$ cat src/rtl/rv32_fetch_pkg.sv
// Types and helpers shared by the buffered fetch stage and its prefetch FIFO.
//   fetch_entry_t : one buffered instruction together with its pc.
//   align_pc      : forces a byte address onto a 32-bit word boundary.
package rv32_fetch_pkg;

    typedef struct packed {
        logic [31:0] pc;
        logic [31:0] instr;
    } fetch_entry_t;

    function automatic logic [31:0] align_pc(input logic [31:0] pc);
        return pc & 32'hFFFF_FFFC;
    endfunction

endpackage

$ cat src/rtl/rv32_opcodes_pkg.sv
// Shared RV32 opcode constants used across the pipeline.
//   RV32_INSTR_NOP : canonical NOP (addi x0, x0, 0), used to fill empty slots.
package rv32_opcodes;

    localparam logic [31:0] RV32_INSTR_NOP = 32'h0000_0013;

endpackage

$ cat src/rtl/rv32_fetch_fifo.sv
// Synchronous prefetch FIFO of fetch_entry_t, head visible combinationally.
// Ports:
//   clk, reset_n : clock, asynchronous active-low reset
//   push         : write push_data at the tail
//   pop          : drop the head entry (pop_data is the current head)
//   clear        : empty the FIFO; takes priority over push and pop
//   full, empty  : occupancy flags
//   count        : number of valid entries (0..DEPTH)
module rv32_fetch_fifo
    import rv32_fetch_pkg::*;
#(
    parameter int DEPTH = 4
) (
    input  logic                   clk,
    input  logic                   reset_n,
    input  logic                   push,
    input  logic                   pop,
    input  logic                   clear,
    input  fetch_entry_t           push_data,
    output fetch_entry_t           pop_data,
    output logic                   full,
    output logic                   empty,
    output logic [$clog2(DEPTH):0] count
);

    localparam int AW = $clog2(DEPTH);
    localparam int CW = AW + 1;

    fetch_entry_t  mem_q [DEPTH];
    logic [AW-1:0] wr_ptr_q;
    logic [AW-1:0] rd_ptr_q;
    logic [CW-1:0] count_q;

    // DEPTH is a power of two, so the pointers wrap naturally.
    always_ff @(posedge clk or negedge reset_n) begin
        if (!reset_n) begin
            wr_ptr_q <= '0;
            rd_ptr_q <= '0;
            count_q  <= '0;
        end else if (clear) begin
            wr_ptr_q <= '0;
            rd_ptr_q <= '0;
            count_q  <= '0;
        end else begin
            if (push) begin
                wr_ptr_q <= wr_ptr_q + AW'(1);
            end
            if (pop) begin
                rd_ptr_q <= rd_ptr_q + AW'(1);
            end
            count_q <= count_q + CW'(push) - CW'(pop);
        end
    end

    // Storage needs no reset: only entries below count are ever read.
    always_ff @(posedge clk) begin
        if (push && !clear) begin
            mem_q[wr_ptr_q] <= push_data;
        end
    end

    assign pop_data = mem_q[rd_ptr_q];
    assign full     = (count_q == CW'(DEPTH));
    assign empty    = (count_q == '0);
    assign count    = count_q;

endmodule

$ cat src/rtl/rv32_fetch_buffered.sv
// Buffered RV32 fetch stage: issues word fetches over a valid/ready bus with
// several requests in flight, buffers responses in a prefetch FIFO and feeds
// decode through a registered output slot.
// Handshake: a request transfers in a cycle where imem_req_valid and
// imem_req_ready are both high; imem_req_valid never waits on ready.
// Responses arrive in order, one per imem_resp_valid strobe, no backpressure.
// Ports:
//   clk, reset_n                     : clock, asynchronous active-low reset
//   stall                            : decode stall, holds the output slot
//   flush                            : replaces the output slot with a NOP
//   branch_taken_in, branch_pc_in    : redirect from mem (target word-aligned)
//   imem_req_valid/ready/addr        : request channel
//   imem_resp_valid/data             : response channel
//   valid_out, pc_out, instr_out     : registered output slot to decode
module rv32_fetch_buffered
    import rv32_opcodes::*;
    import rv32_fetch_pkg::*;
#(
    parameter logic [31:0] RESET_PC   = 32'h0000_0000,
    parameter int          FIFO_DEPTH = 4
) (
    input  logic        clk,
    input  logic        reset_n,
    input  logic        stall,
    input  logic        flush,
    input  logic        branch_taken_in,
    input  logic [31:0] branch_pc_in,
    output logic        imem_req_valid,
    input  logic        imem_req_ready,
    output logic [31:0] imem_req_addr,
    input  logic        imem_resp_valid,
    input  logic [31:0] imem_resp_data,
    output logic        valid_out,
    output logic [31:0] pc_out,
    output logic [31:0] instr_out
);

    localparam int CW = $clog2(FIFO_DEPTH) + 1;

    // Held low until the first edge after reset release so that the bus
    // sees no request while reset is (or has just been) asserted.
    logic          run_q;
    logic [31:0]   fetch_pc_q, fetch_pc_d;
    logic [31:0]   resp_pc_q, resp_pc_d;
    logic [CW-1:0] inflight_q, inflight_d;
    logic [CW-1:0] drop_q, drop_d;
    logic          valid_q, valid_d;
    logic [31:0]   pc_q, pc_d;
    logic [31:0]   instr_q, instr_d;

    logic [CW-1:0] fifo_count;
    logic [CW-1:0] room;
    logic          fifo_full, fifo_empty;
    logic          fifo_push, fifo_pop;
    fetch_entry_t  fifo_head, resp_entry;
    logic [31:0]   target_pc;
    logic          req_hs, resp_keep, out_load, bypass;

    assign target_pc = align_pc(branch_pc_in);

    // Credit: every request not yet answered (and not being discarded) owns
    // a FIFO slot, so a push can never find the FIFO full.
    assign room           = CW'(FIFO_DEPTH) - fifo_count - (inflight_q - drop_q);
    assign imem_req_valid = run_q && (room != '0) && !branch_taken_in;
    assign imem_req_addr  = fetch_pc_q;
    assign req_hs         = imem_req_valid && imem_req_ready;

    // A response arriving with a redirect belongs to the old path.
    assign resp_keep  = imem_resp_valid && (drop_q == '0) && !branch_taken_in;
    assign out_load   = !stall && !flush && !branch_taken_in;
    assign fifo_pop   = out_load && !fifo_empty;
    // With nothing buffered, a kept response goes straight to the output
    // slot, giving one cycle from response to valid_out.
    assign bypass     = out_load && fifo_empty && resp_keep;
    // full here would mean the credit count is wrong; refuse the write
    // rather than corrupt the head.
    assign fifo_push  = resp_keep && !bypass && !fifo_full;
    assign resp_entry = '{pc: resp_pc_q, instr: imem_resp_data};

    rv32_fetch_fifo #(
        .DEPTH (FIFO_DEPTH)
    ) u_fifo (
        .clk       (clk),
        .reset_n   (reset_n),
        .push      (fifo_push),
        .pop       (fifo_pop),
        .clear     (branch_taken_in),
        .push_data (resp_entry),
        .pop_data  (fifo_head),
        .full      (fifo_full),
        .empty     (fifo_empty),
        .count     (fifo_count)
    );

    always_comb begin
        fetch_pc_d = fetch_pc_q;
        resp_pc_d  = resp_pc_q;
        inflight_d = inflight_q + CW'(req_hs) - CW'(imem_resp_valid);
        drop_d     = drop_q;

        if (branch_taken_in) begin
            fetch_pc_d = target_pc;
            resp_pc_d  = target_pc;
            // Everything still outstanding after this cycle is stale.
            drop_d     = inflight_q - CW'(imem_resp_valid);
        end else begin
            if (req_hs) begin
                fetch_pc_d = fetch_pc_q + 32'd4;
            end
            if (resp_keep) begin
                resp_pc_d = resp_pc_q + 32'd4;
            end
            if (imem_resp_valid && (drop_q != '0)) begin
                drop_d = drop_q - CW'(1);
            end
        end
    end

    always_comb begin
        valid_d = valid_q;
        pc_d    = pc_q;
        instr_d = instr_q;
        if (!stall) begin
            if (fifo_pop) begin
                valid_d = 1'b1;
                pc_d    = fifo_head.pc;
                instr_d = fifo_head.instr;
            end else if (bypass) begin
                valid_d = 1'b1;
                pc_d    = resp_pc_q;
                instr_d = imem_resp_data;
            end else begin
                valid_d = 1'b0;
                instr_d = RV32_INSTR_NOP;
            end
        end
    end

    always_ff @(posedge clk or negedge reset_n) begin
        if (!reset_n) begin
            run_q      <= 1'b0;
            fetch_pc_q <= RESET_PC;
            resp_pc_q  <= RESET_PC;
            inflight_q <= '0;
            drop_q     <= '0;
            valid_q    <= 1'b0;
            pc_q       <= '0;
            instr_q    <= RV32_INSTR_NOP;
        end else begin
            run_q      <= 1'b1;
            fetch_pc_q <= fetch_pc_d;
            resp_pc_q  <= resp_pc_d;
            inflight_q <= inflight_d;
            drop_q     <= drop_d;
            valid_q    <= valid_d;
            pc_q       <= pc_d;
            instr_q    <= instr_d;
        end
    end

    assign valid_out = valid_q;
    assign pc_out    = pc_q;
    assign instr_out = instr_q;

endmodule

$ cat config.mk
export PLATFORM = ihp-sg13g2
export DESIGN_NAME = rv32_fetch_buffered
export DESIGN_NICKNAME = d
export VERILOG_FILES = /design/src/rtl/rv32_fetch_pkg.sv /design/src/rtl/rv32_opcodes_pkg.sv /design/src/rtl/rv32_fetch_fifo.sv /design/src/rtl/rv32_fetch_buffered.sv
export SDC_FILE = /design/constraint.sdc
export NUM_CORES = 1
export LEC_CHECK = 0
export ABC_CLOCK_PERIOD_IN_PS = 3520
export BUFFER_PORTS_ARGS = -buffer_cell sg13g2_buf_4
export CELL_PAD_IN_SITES_DETAIL_PLACEMENT = 1
export CELL_PAD_IN_SITES_GLOBAL_PLACEMENT = 1
export CORE_MARGIN = 24
export CORE_UTILIZATION = 55
export CTS_CLUSTER_SIZE = 5
export DETAILED_ROUTE_END_ITERATION = 8
export PLACE_DENSITY_LB_ADDON = 0.15
export SKIP_CTS_REPAIR_TIMING = 1
export SYNTH_ARGS = -nofsm -noshare
export SYNTH_HDL_FRONTEND = slang
export SYNTH_HIERARCHICAL = 1
export SYNTH_SLANG_ARGS = --single-unit
$ cat constraint.sdc
create_clock -name clk -period 3.52 [get_ports clk]
set_input_delay 0.704 -clock clk [delete_from_list [all_inputs] [get_ports clk]]
set_output_delay 0.704 -clock clk [all_outputs]
set_load 0.01 [all_outputs]
==> reports/metrics.cfg, run 1 <==
[run_status]
outcome=finished, violations left
violations=max-fanout violations

[timing]
drv_fanout=1
rsz0062_at_grt=false
finalSetupTns_ns=0
setup_ws_ns=0.951
whs_ns=0.292
final.min_clock_period_ns=2.57
hold_viol_final=0
fin_skew_ns=0.0203
fin_crit_sh=0.730
max_slew_margin=0.748
clock.fmax_ghz=0.389
final_max_slew_viol_count=0
worst_pin_slew_ns=0.632
setup_violations=0

[cts]
cts_buffers=96
cts-root-buf=buf_8
clkTransAtPathRegs_ns=0.02
h-tree-depth=4
clock_path_buffers=3
clock_latency_ns=0.41
cts_tree=built
cts_num_sinks=395

[route]
wl_metal3_um=30900
drt_iter0_drc=695
wl_metal4_um=1550
route.detailed.drc=0
vias_per_cell=6.45
drt-metal2-wl_um=41100
drtAntennaViolNets=0
routed-via-count=13400
wirelength_um=73600
wire_per_inst_um=35.4
dr.pass1.iters=5

[power_and_ir_drop]
clkPwrFrac=0.379
peakVddDrop_mv=10.4
p_switching_mw=2.74
power.internal_mw=12.0
power_frac_seq=0.504
swShare=0.185
powerDensity_nw_per_um2=345
design_power_total_mw=14.8
p_comb_frac=0.117
leakage_nw=1320

[worst_setup_path]
r2r-end=u_fifo/mem_q[3][25]$_DFFE_PP_
slowest_delay_ns=0.44
crit_required_ns=3.80
crit_top_cell=buf_1
arrival_ns=2.85
slowest_stage=nor3_2
critPathMaxFanout=8
cp-end-kind=register
reg2reg_setup_slack_ns=1.08
worstPathCellList=buf_4 -> nor2b_2 -> nand2_1 -> nor4_1 -> buf_1 -> nand2b_2 -> nor3_2 -> buf_2 -> buf_1 -> mux2_1
r2r_cells=10
cp-start-kind=input pin
r2r-start=u_fifo/count[0]$_DFF_PN0_
cpLargestDelayFamily=simple AND/OR/NAND/NOR gates
critPathBufInv=4
critPathKind=input pin to register

[synth]
synth_flop_cell=dfrbpq_1
yosysUniqueCellTypes=37
synthTopCellsByArea=dfrbpq_1, mux2_1, mux4_1
yosysTopAreaCellShare=0.555
yosysSeqAreaShare=0.555
ys_ff_latch=395
ys_warn_count=4
syn_area_sq_um=34900
post-synth-top-area-cell=dfrbpq_1
syn_inst=1507
syn_area_per_cell_sq_um=23.2

[floorplan]
pin_count=169
floorplan.initialDensity=0.565
die_y_um=300
tapCellCount=0
core_area_sq_um=61800
dieArea_sq_um=89900
fp.dieW_um=300
row_count=65

[grt]
grt_pass1_vias=14700
grt-ovfl-total=0
antenna_found_initial=0
grt_usage=0.107
grt_pass1_wl_um=112000
grt_max_degree=17

[worst_hold_path]
hold_depth=2
hold_end=pc_out[17]$_DFFE_PN0P_
min_path_type=register to register
holdCritStartpoint=pc_out[17]$_DFFE_PN0P_

[job]
cap_violations=0

[placed_design]
gp_congestion=0.525
place_hpwl_um=52400
dp_slack_ns=0.647
portBuffers=164

[finish]
layout_common_cells=dfrbpq_1, mux2_1, tiehi, buf_4, buf_1
antennaDiodeCount=0
final_core_util=0.692
nets=2148
layout_commonest_cell=dfrbpq_1
areaGrowthSynthToFinish_pct=22.6
drive_gt1_frac=0.136

[how the worst max path moves through the flow]
stage / from / end / slack [ns] / cells after the start
finish: imem_resp_valid / u_fifo/mem_q[3][25]$_DFFE_PP_ / 0.95 / 10
global route: imem_resp_valid / u_fifo/mem_q[3][25]$_DFFE_PP_ / 0.85 / 10
CTS: u_fifo/count[2]$_DFF_PN0_ / imem_req_valid / 1.01 / 6
detailed placement: imem_resp_valid / u_fifo/mem_q[3][25]$_DFFE_PP_ / 0.65 / 10
global placement: imem_resp_valid / u_fifo/mem_q[2][39]$_DFFE_PP_ / 0.77 / 10
floorplan: branch_taken_in / imem_req_valid / 1.32 / 6
[tightest hold or removal path: cells and delay by family (launching register included)]
kind,cells,cell delay [ns]
flops,1,0.18
simple gates,2,0.08
[registers in the layout, indices dropped and copies added, names as in the netlist]
signal,count
run_q,1
drop_q,3
pc_out,32
valid_out,1
u_fifo/rd_ptr_q,2
resp_pc_q,30
inflight_q,3
u_fifo/count,3
instr_out,32
imem_req_addr,30
u_fifo/mem_q,256
u_fifo/wr_ptr_q,2
[metal layers]
metal | share of wire | track usage
Metal4 | 0.021 | 0.00172
Metal2 | 0.56 | 0.278
Metal3 | 0.42 | 0.160
Metal5 | 0 | 0
[metrics by stage]
stage / std cells / cell area [sq um]
floorplan: 1771 / 36800
global placement: 1979 / 38400
detailed placement: 1979 / 38400
CTS: 2076 / 42800
global route: 2076 / 42800
finish: 2076 / 42800
[synth_stat cells, types with 6 or more instances]
cell type and number:
a21oi_1 65, xnor2_1 19, and4_1 10, and3_1 6, o21ai_1 68, mux2_1 271, nor3_1 44, nor2_1 41
nand3_1 41, and2_1 42, buf_2 8, buf_4 12, nand2_1 80, nor2b_1 9, or2_1 24, buf_8 8
nand2b_1 19, mux4_1 64, buf_16 24, nand4_1 15, buf_1 65, dfrbpq_1 395, nor4_1 33, inv_1 48
xor2_1 18, a22oi_1 53
[cell families after synthesis]
logic type,Yosys count,synth area share
xor+xnor,37,0.0154
simple gates,380,0.100
other cells,3,0.000624
buf+inv,165,0.0647
mux,335,0.211
flops,395,0.555
compound gates,192,0.0533
[final cells by class]
type,count,area [sq um]
clock buffers,97,4380
fillers,3331,19000
inverters,48,261
multi-input cells,944,13300
flip-flops and latches,395,19400
tie cells,267,1940
repair buffers,325,3600
[power groups by stage]
stage	Sequential (mW)	Combinational [mW]	Clock (mW)
floorplan	7.37	1.13	0
global placement	7.44	1.65	0
detailed placement	7.47	1.70	0
CTS	7.45	1.74	5.61
global route	7.51	1.89	5.81
finish	7.44	1.73	5.59
Power figures use the tool's default switching activity.
==> inputs of run 2 (changes only) <==
- ABC_CLOCK_PERIOD_IN_PS: 3520 -> 2200
- CORE_UTILIZATION: 55 -> 46
- clock period: 3.52 -> 2.2 ns (I/O delays scaled with it)
==> reports/metrics.cfg, run 2 (synthesis results as in run 1) <==
[grt]
grt_max_degree=17  ; unchanged
grt-ovfl-total=0  ; unchanged
grt_usage=0.0888  ; was 0.107
grt_pass1_wl_um=108000  ; was 112,000 um
grt_pass1_vias=14100  ; was 14.7k
antenna_found_initial=0  ; unchanged

[power_and_ir_drop]
power_frac_seq=0.504  ; about the same
p_switching_mw=4.33  ; was 2.74 mW
design_power_total_mw=23.6  ; was 14.8 mW
clkPwrFrac=0.380  ; was 0.379
swShare=0.184  ; was 0.185
p_comb_frac=0.117  ; about the same
peakVddDrop_mv=6.18  ; was 10.4 mV
power.internal_mw=19.3  ; was 12.0 mW
leakage_nw=2130  ; was 1320 nW
powerDensity_nw_per_um2=545  ; was 345 nW/um^2

[cts]
clock_path_buffers=3  ; unchanged
cts-root-buf=buf_8  ; unchanged
clkTransAtPathRegs_ns=0.02  ; about the same
cts_num_sinks=395  ; unchanged
clock_latency_ns=0.41  ; about the same
h-tree-depth=4  ; unchanged
cts_buffers=96  ; unchanged
cts_tree=built  ; unchanged

[route]
drt-metal2-wl_um=38900  ; was 41,100 um
wl_metal4_um=1010  ; was 1550 um
routed-via-count=12900  ; was 13.4k
wl_metal3_um=31500  ; was 30,900 um
drt_iter0_drc=487  ; was 695
wirelength_um=71400  ; was 73,600 um
dr.pass1.iters=4  ; was 5
wire_per_inst_um=34.0  ; was 35.4 um
drtAntennaViolNets=0  ; unchanged
vias_per_cell=6.13  ; was 6.45
route.detailed.drc=0  ; unchanged

[timing]
setup_violations=0  ; unchanged
final.min_clock_period_ns=2.05
worst_pin_slew_ns=0.419  ; was 0.632 ns
finalSetupTns_ns=0  ; unchanged
clock.fmax_ghz=0.487
max_slew_margin=0.833  ; was 0.748
fin_crit_sh=0.933
setup_ws_ns=0.147  ; was 0.951 ns
final_max_slew_viol_count=0  ; unchanged
drv_fanout=1  ; unchanged
hold_viol_final=0  ; unchanged
rsz0062_at_grt=false  ; unchanged
fin_skew_ns=0.00622  ; was 0.0203 ns

[worst_setup_path]
r2r_cells=7  ; was 10
worstPathCellList=xor2_1 -> xnor2_1 -> a21oi_1 -> mux2_2 -> and3_1 -> buf_4  ; was buf_4 -> nor2b_2 -> nand2_1 -> nor4_1 -> buf_1 -> nand2b_2 -> nor3_2 -> buf_2 -> buf_1 -> mux2_1
slowest_stage=dfrbpq_1  ; was nor3_2
cpLargestDelayFamily=XOR/XNOR gates  ; was simple AND/OR/NAND/NOR gates
critPathKind=register to output port  ; was input pin to register
slowest_delay_ns=0.27  ; was 0.44 ns
cp-startpoint=u_fifo/count[1]$_DFF_PN0_  ; was imem_resp_valid
crit_required_ns=1.76  ; was 3.80 ns
r2r-end=imem_req_addr[31]$_DFFE_PN0P_  ; was u_fifo/mem_q[3][25]$_DFFE_PP_
critPathBufInv=1  ; was 4
critPathMaxFanout=7  ; was 8
r2r-start=u_fifo/count[1]$_DFF_PN0_  ; was u_fifo/count[0]$_DFF_PN0_
cp.depth=6  ; was 10
cp-end-kind=output port  ; was register
cp-start-kind=register  ; was input pin
cp-endpoint=imem_req_valid  ; was u_fifo/mem_q[3][25]$_DFFE_PP_
reg2reg_setup_slack_ns=0.42  ; was 1.08 ns
arrival_ns=1.61  ; was 2.85 ns

[run_status]
outcome=finished, violations left  ; unchanged
violations=max-fanout violations  ; unchanged

[finish]
antennaDiodeCount=0  ; unchanged
layout_commonest_cell=dfrbpq_1  ; unchanged
seqCellArea_sq_um=19400  ; unchanged
nets=2173  ; was 2,148
layout_common_cells=dfrbpq_1, mux2_1, tiehi, buf_4, buf_1  ; unchanged
fillerInstances=4326  ; was 3,331
top_register=u_fifo/mem_q  ; unchanged
areaGrowthSynthToFinish_pct=24.1  ; was 22.6%
multiInputGateArea_sq_um=13300  ; about the same
drive_gt1_frac=0.159  ; was 0.136
largest_reg_flops=256  ; unchanged

[floorplan]
fp.dieW_um=323  ; was 300 um
tapCellCount=0  ; unchanged
die_y_um=323  ; was 300 um
row_count=72  ; was 65
core_area_sq_um=74900  ; was 61,800 sq um
pin_count=169  ; unchanged
dieArea_sq_um=105000  ; was 89,900 sq um
floorplan.initialDensity=0.466  ; was 0.565

[job]
cap_violations=0  ; unchanged

[placed_design]
portBuffers=164  ; unchanged
gp_congestion=0.513  ; was 0.525
dp_slack_ns=0.157  ; was 0.647 ns
place_hpwl_um=53300  ; was 52,400 um

[worst_hold_path]
min_path_type=input pin to register  ; was register to register

==> run 2: power groups by stage <==
stage	sequential, mW	clock (mW)	combinational [mW]
floorplan	11.8	0	1.81
global placement	11.9	0	2.71
finish	11.9	8.96	2.75
detailed placement	12.0	0	2.75
CTS	11.9	9.02	2.79
global route	12.0	9.32	3.02
==> run 2: worst reg2reg max path, delay by kind of cell, from the launching register on <==
family	cells	stage delay, ns
muxes	1	0.22
AOI/OAI and AO/OA	1	0.23
and+or+nand+nor	3	0.49
buffers and inverters	1	0.21
DFF	1	0.27
xor gates and xnor gates	1	0.21
==> run 2: routing by layer <==
metal | vias to the layer above | part of all wire | global-route usage
Metal5 | - | 0 | 0
Metal4 | 0 | 0.014 | 0.00167
Metal3 | 114 | 0.44 | 0.141
Metal2 | 5994 | 0.54 | 0.220
Metal1 | 6764 | - | -
==> run 2: layout make-up <==
type                            instances  share of cell area
Sequential cell                       395               0.447
Tie cell                              267              0.0447
Multi-Input combinational cell        944               0.306
Timing Repair Buffer                  350              0.0950
Clock buffer                           97               0.101
Inverter                               48             0.00603
==> run 2: worst min-delay path by stage <==
stage	start	slack (ns)	endpoint	cells after the start
final	imem_resp_data[1]	0.21	instr_out[1]$_DFFE_PN1N_	2
after global routing	imem_resp_data[1]	0.16	instr_out[1]$_DFFE_PN1N_	2
after CTS	imem_resp_data[1]	0.16	instr_out[1]$_DFFE_PN1N_	2
after detailed placement	pc_out[17]$_DFFE_PN0P_	0.29	pc_out[17]$_DFFE_PN0P_	2
after global placement	pc_out[16]$_DFFE_PN0P_	0.28	pc_out[16]$_DFFE_PN0P_	2
after floorplan	pc_out[10]$_DFFE_PN0P_	0.29	pc_out[10]$_DFFE_PN0P_	2
==> run 2: through the flow <==
step / area (sq um) / util / hold WS, ns / std cells
after floorplan: 36800 / - / 0.291 / 1771
after global placement: 38900 / 0.520 / 0.284 / 2004
after detailed placement: 38900 / 0.520 / 0.288 / 2004
after CTS: 43300 / 0.578 / 0.156 / 2101
after global routing: 43300 / 0.579 / 0.165 / 2101
final: 43300 / 0.579 / 0.209 / 2101
==> inputs of run 3 (changes only) <==
- BUFFER_PORTS_ARGS: -buffer_cell sg13g2_buf_4 -> unset
- CORE_UTILIZATION: 46 -> 48
- DONT_BUFFER_PORTS: unset -> 1
==> reports/metrics.cfg, run 3 (synthesis results as in run 1) <==
[run_status]
outcome=finished, violations left  ; unchanged
violations=max-fanout violations  ; unchanged

[timing]
setup_violations=0  ; unchanged
final.min_clock_period_ns=2.00  ; was 2.05 ns
fin_crit_sh=0.910  ; was 0.933
hold_viol_final=0  ; unchanged
clock.fmax_ghz=0.499  ; was 0.487 GHz
final_max_slew_viol_count=0  ; unchanged
max_slew_margin=0.784  ; was 0.833
worst_pin_slew_ns=0.541  ; was 0.419 ns
fin_skew_ns=0.00872  ; was 0.00622 ns
drv_fanout=1  ; unchanged
rsz0062_at_grt=false  ; unchanged
finalSetupTns_ns=0  ; unchanged

[placed_design]
gp_congestion=0.519  ; was 0.513
portBuffers=0  ; was 164
place_hpwl_um=49100  ; was 53,300 um
place_area_sq_um=36000  ; was 38,900 sq um

[finish]
fillerInstances=4073  ; was 4,326
layout_commonest_cell=dfrbpq_1  ; unchanged
nets=1970  ; was 2,173
layout_common_cells=dfrbpq_1, mux2_1, tiehi, buf_1, buf_16  ; was dfrbpq_1, mux2_1, tiehi, buf_4, buf_1
final_area_sq_um=40400  ; was 43,300 sq um
areaGrowthSynthToFinish_pct=15.9  ; was 24.1%
seqCellArea_sq_um=19400  ; unchanged
drive_gt1_frac=0.0785  ; was 0.159
largest_reg_flops=256  ; unchanged
top_register=u_fifo/mem_q  ; unchanged
multiInputGateArea_sq_um=13300  ; about the same
antennaDiodeCount=0  ; unchanged

[worst_setup_path]
reg2reg_setup_slack_ns=0.32  ; was 0.42 ns
critPathKind=register to output port  ; unchanged
crit_required_ns=1.76  ; about the same
cp-start-kind=register  ; unchanged
critPathMaxFanout=8  ; was 7
arrival_ns=1.56  ; was 1.61 ns
worstPathCellList=buf_1 -> xor2_1 -> o21ai_1 -> a21oi_1 -> mux2_1 -> and3_1  ; was xor2_1 -> xnor2_1 -> a21oi_1 -> mux2_2 -> and3_1 -> buf_4
cp-end-kind=output port  ; unchanged
slowest_stage=mux2_1  ; was dfrbpq_1
slowest_delay_ns=0.20  ; was 0.27 ns

[route]
vias_per_cell=6.49  ; was 6.13
wirelength_um=68100  ; was 71,400 um
routed-via-count=12300  ; was 12.9k
dr.pass1.iters=4  ; unchanged
drtAntennaViolNets=0  ; unchanged
drt_iter0_drc=582  ; was 487
route.detailed.drc=0  ; unchanged
wire_per_inst_um=35.9  ; was 34.0 um

[grt]
antenna_found_initial=0  ; unchanged
grt_max_degree=140  ; was 17
grt_pass1_vias=13600  ; was 14.1k
grt_usage=0.0878  ; was 0.0888
grt-ovfl-total=0  ; unchanged
grt_pass1_wl_um=104000  ; was 108,000 um

[cts]
clock_path_buffers=3  ; unchanged
cts_num_sinks=395  ; unchanged
clkTransAtPathRegs_ns=0.02  ; about the same
h-tree-depth=4  ; unchanged
cts_tree=built  ; unchanged
cts-root-buf=buf_8  ; unchanged
cts_buffers=96  ; unchanged
clock_latency_ns=0.41  ; about the same

[worst_hold_path]
min_path_type=input pin to register  ; unchanged

[job]
cap_violations=0  ; unchanged

[floorplan]
pin_count=169  ; unchanged
floorplan.initialDensity=0.490  ; was 0.466
core_area_sq_um=71300  ; was 74,900 sq um
row_count=70  ; was 72
dieArea_sq_um=101000  ; was 105,000 sq um
tapCellCount=0  ; unchanged
die_y_um=318  ; was 323 um
fp.dieW_um=318  ; was 323 um

[power_and_ir_drop]
peakVddDrop_mv=14.5  ; was 6.18 mV
leakage_nw=2060  ; was 2130 nW
powerDensity_nw_per_um2=568  ; was 545 nW/um^2

## run 3: area by class of cell
| cell class | count | share of cell area |
|---|---|---|
| Timing Repair Buffer | 147 | 0.0310 |
| Inverter | 48 | 0.00646 |
| Tie cell | 267 | 0.0479 |
| Sequential cell | 395 | 0.478 |
| Multi-Input combinational cell | 944 | 0.328 |
| Clock buffer | 97 | 0.108 |
## run 3: per-stage QoR
stage                     hold WS, ns  total power [mW]  std cells   util  setup WS, ns
final                           0.108              23.0       1898  0.568         0.198
after global routing           0.0601              23.7       1898  0.568        0.0309
after CTS                      0.0663              23.1       1896  0.567        0.0823
after detailed placement        0.309              14.1       1799  0.506         0.125
after global placement          0.308              14.0       1799  0.506         0.196
after floorplan                 0.291              13.6       1771      -         0.392
## run 3: layer usage
| layer | wire, um | track usage | vias to the layer above |
|---|---|---|---|
| Metal5 | 0 | 0 | - |
| Metal4 | 1130 | 0.00233 | 2 |
| Metal2 | 36400 | 0.214 | 5826 |
| Metal3 | 30500 | 0.142 | 124 |
| Metal1 | - | - | 6364 |
## run 3: path summary, 6_finish.rpt
check                                              startpoint                             end  depth (start not counted)
worst max-delay path                u_fifo/count[0]$_DFF_PN0_                  imem_req_valid                          6
min in group asynchronous                             reset_n        resp_pc_q[7]$_DFFE_PN0P_                          0
worst min register to register  u_fifo/mem_q[0][44]$_DFFE_PP_   u_fifo/mem_q[0][44]$_DFFE_PP_                          1
worst min-delay path                          branch_taken_in  u_fifo/wr_ptr_q[0]$_DFFE_PN0P_                          1
max in group asynchronous                             reset_n       instr_out[10]$_DFFE_PN0N_                          0
worst max register to register          drop_q[0]$_DFFE_PN0P_   u_fifo/mem_q[0][28]$_DFFE_PP_                          8
## run 3: worst max-delay path, delay by kind of cell (launching register included)
kind	cells	cell delay, ns
compound gates	2	0.24
simple gates	1	0.20
mux	1	0.20
xor+xnor	1	0.16
buf+inv	1	0.18
flops	1	0.19
## run 3: power breakdown
group          switching [mW]  total, mW  internal (mW)
sequential              0.704       12.0           11.3
clock                    2.58       8.93           6.35
combinational           0.848       2.03           1.18
total                    4.13       23.0           18.8
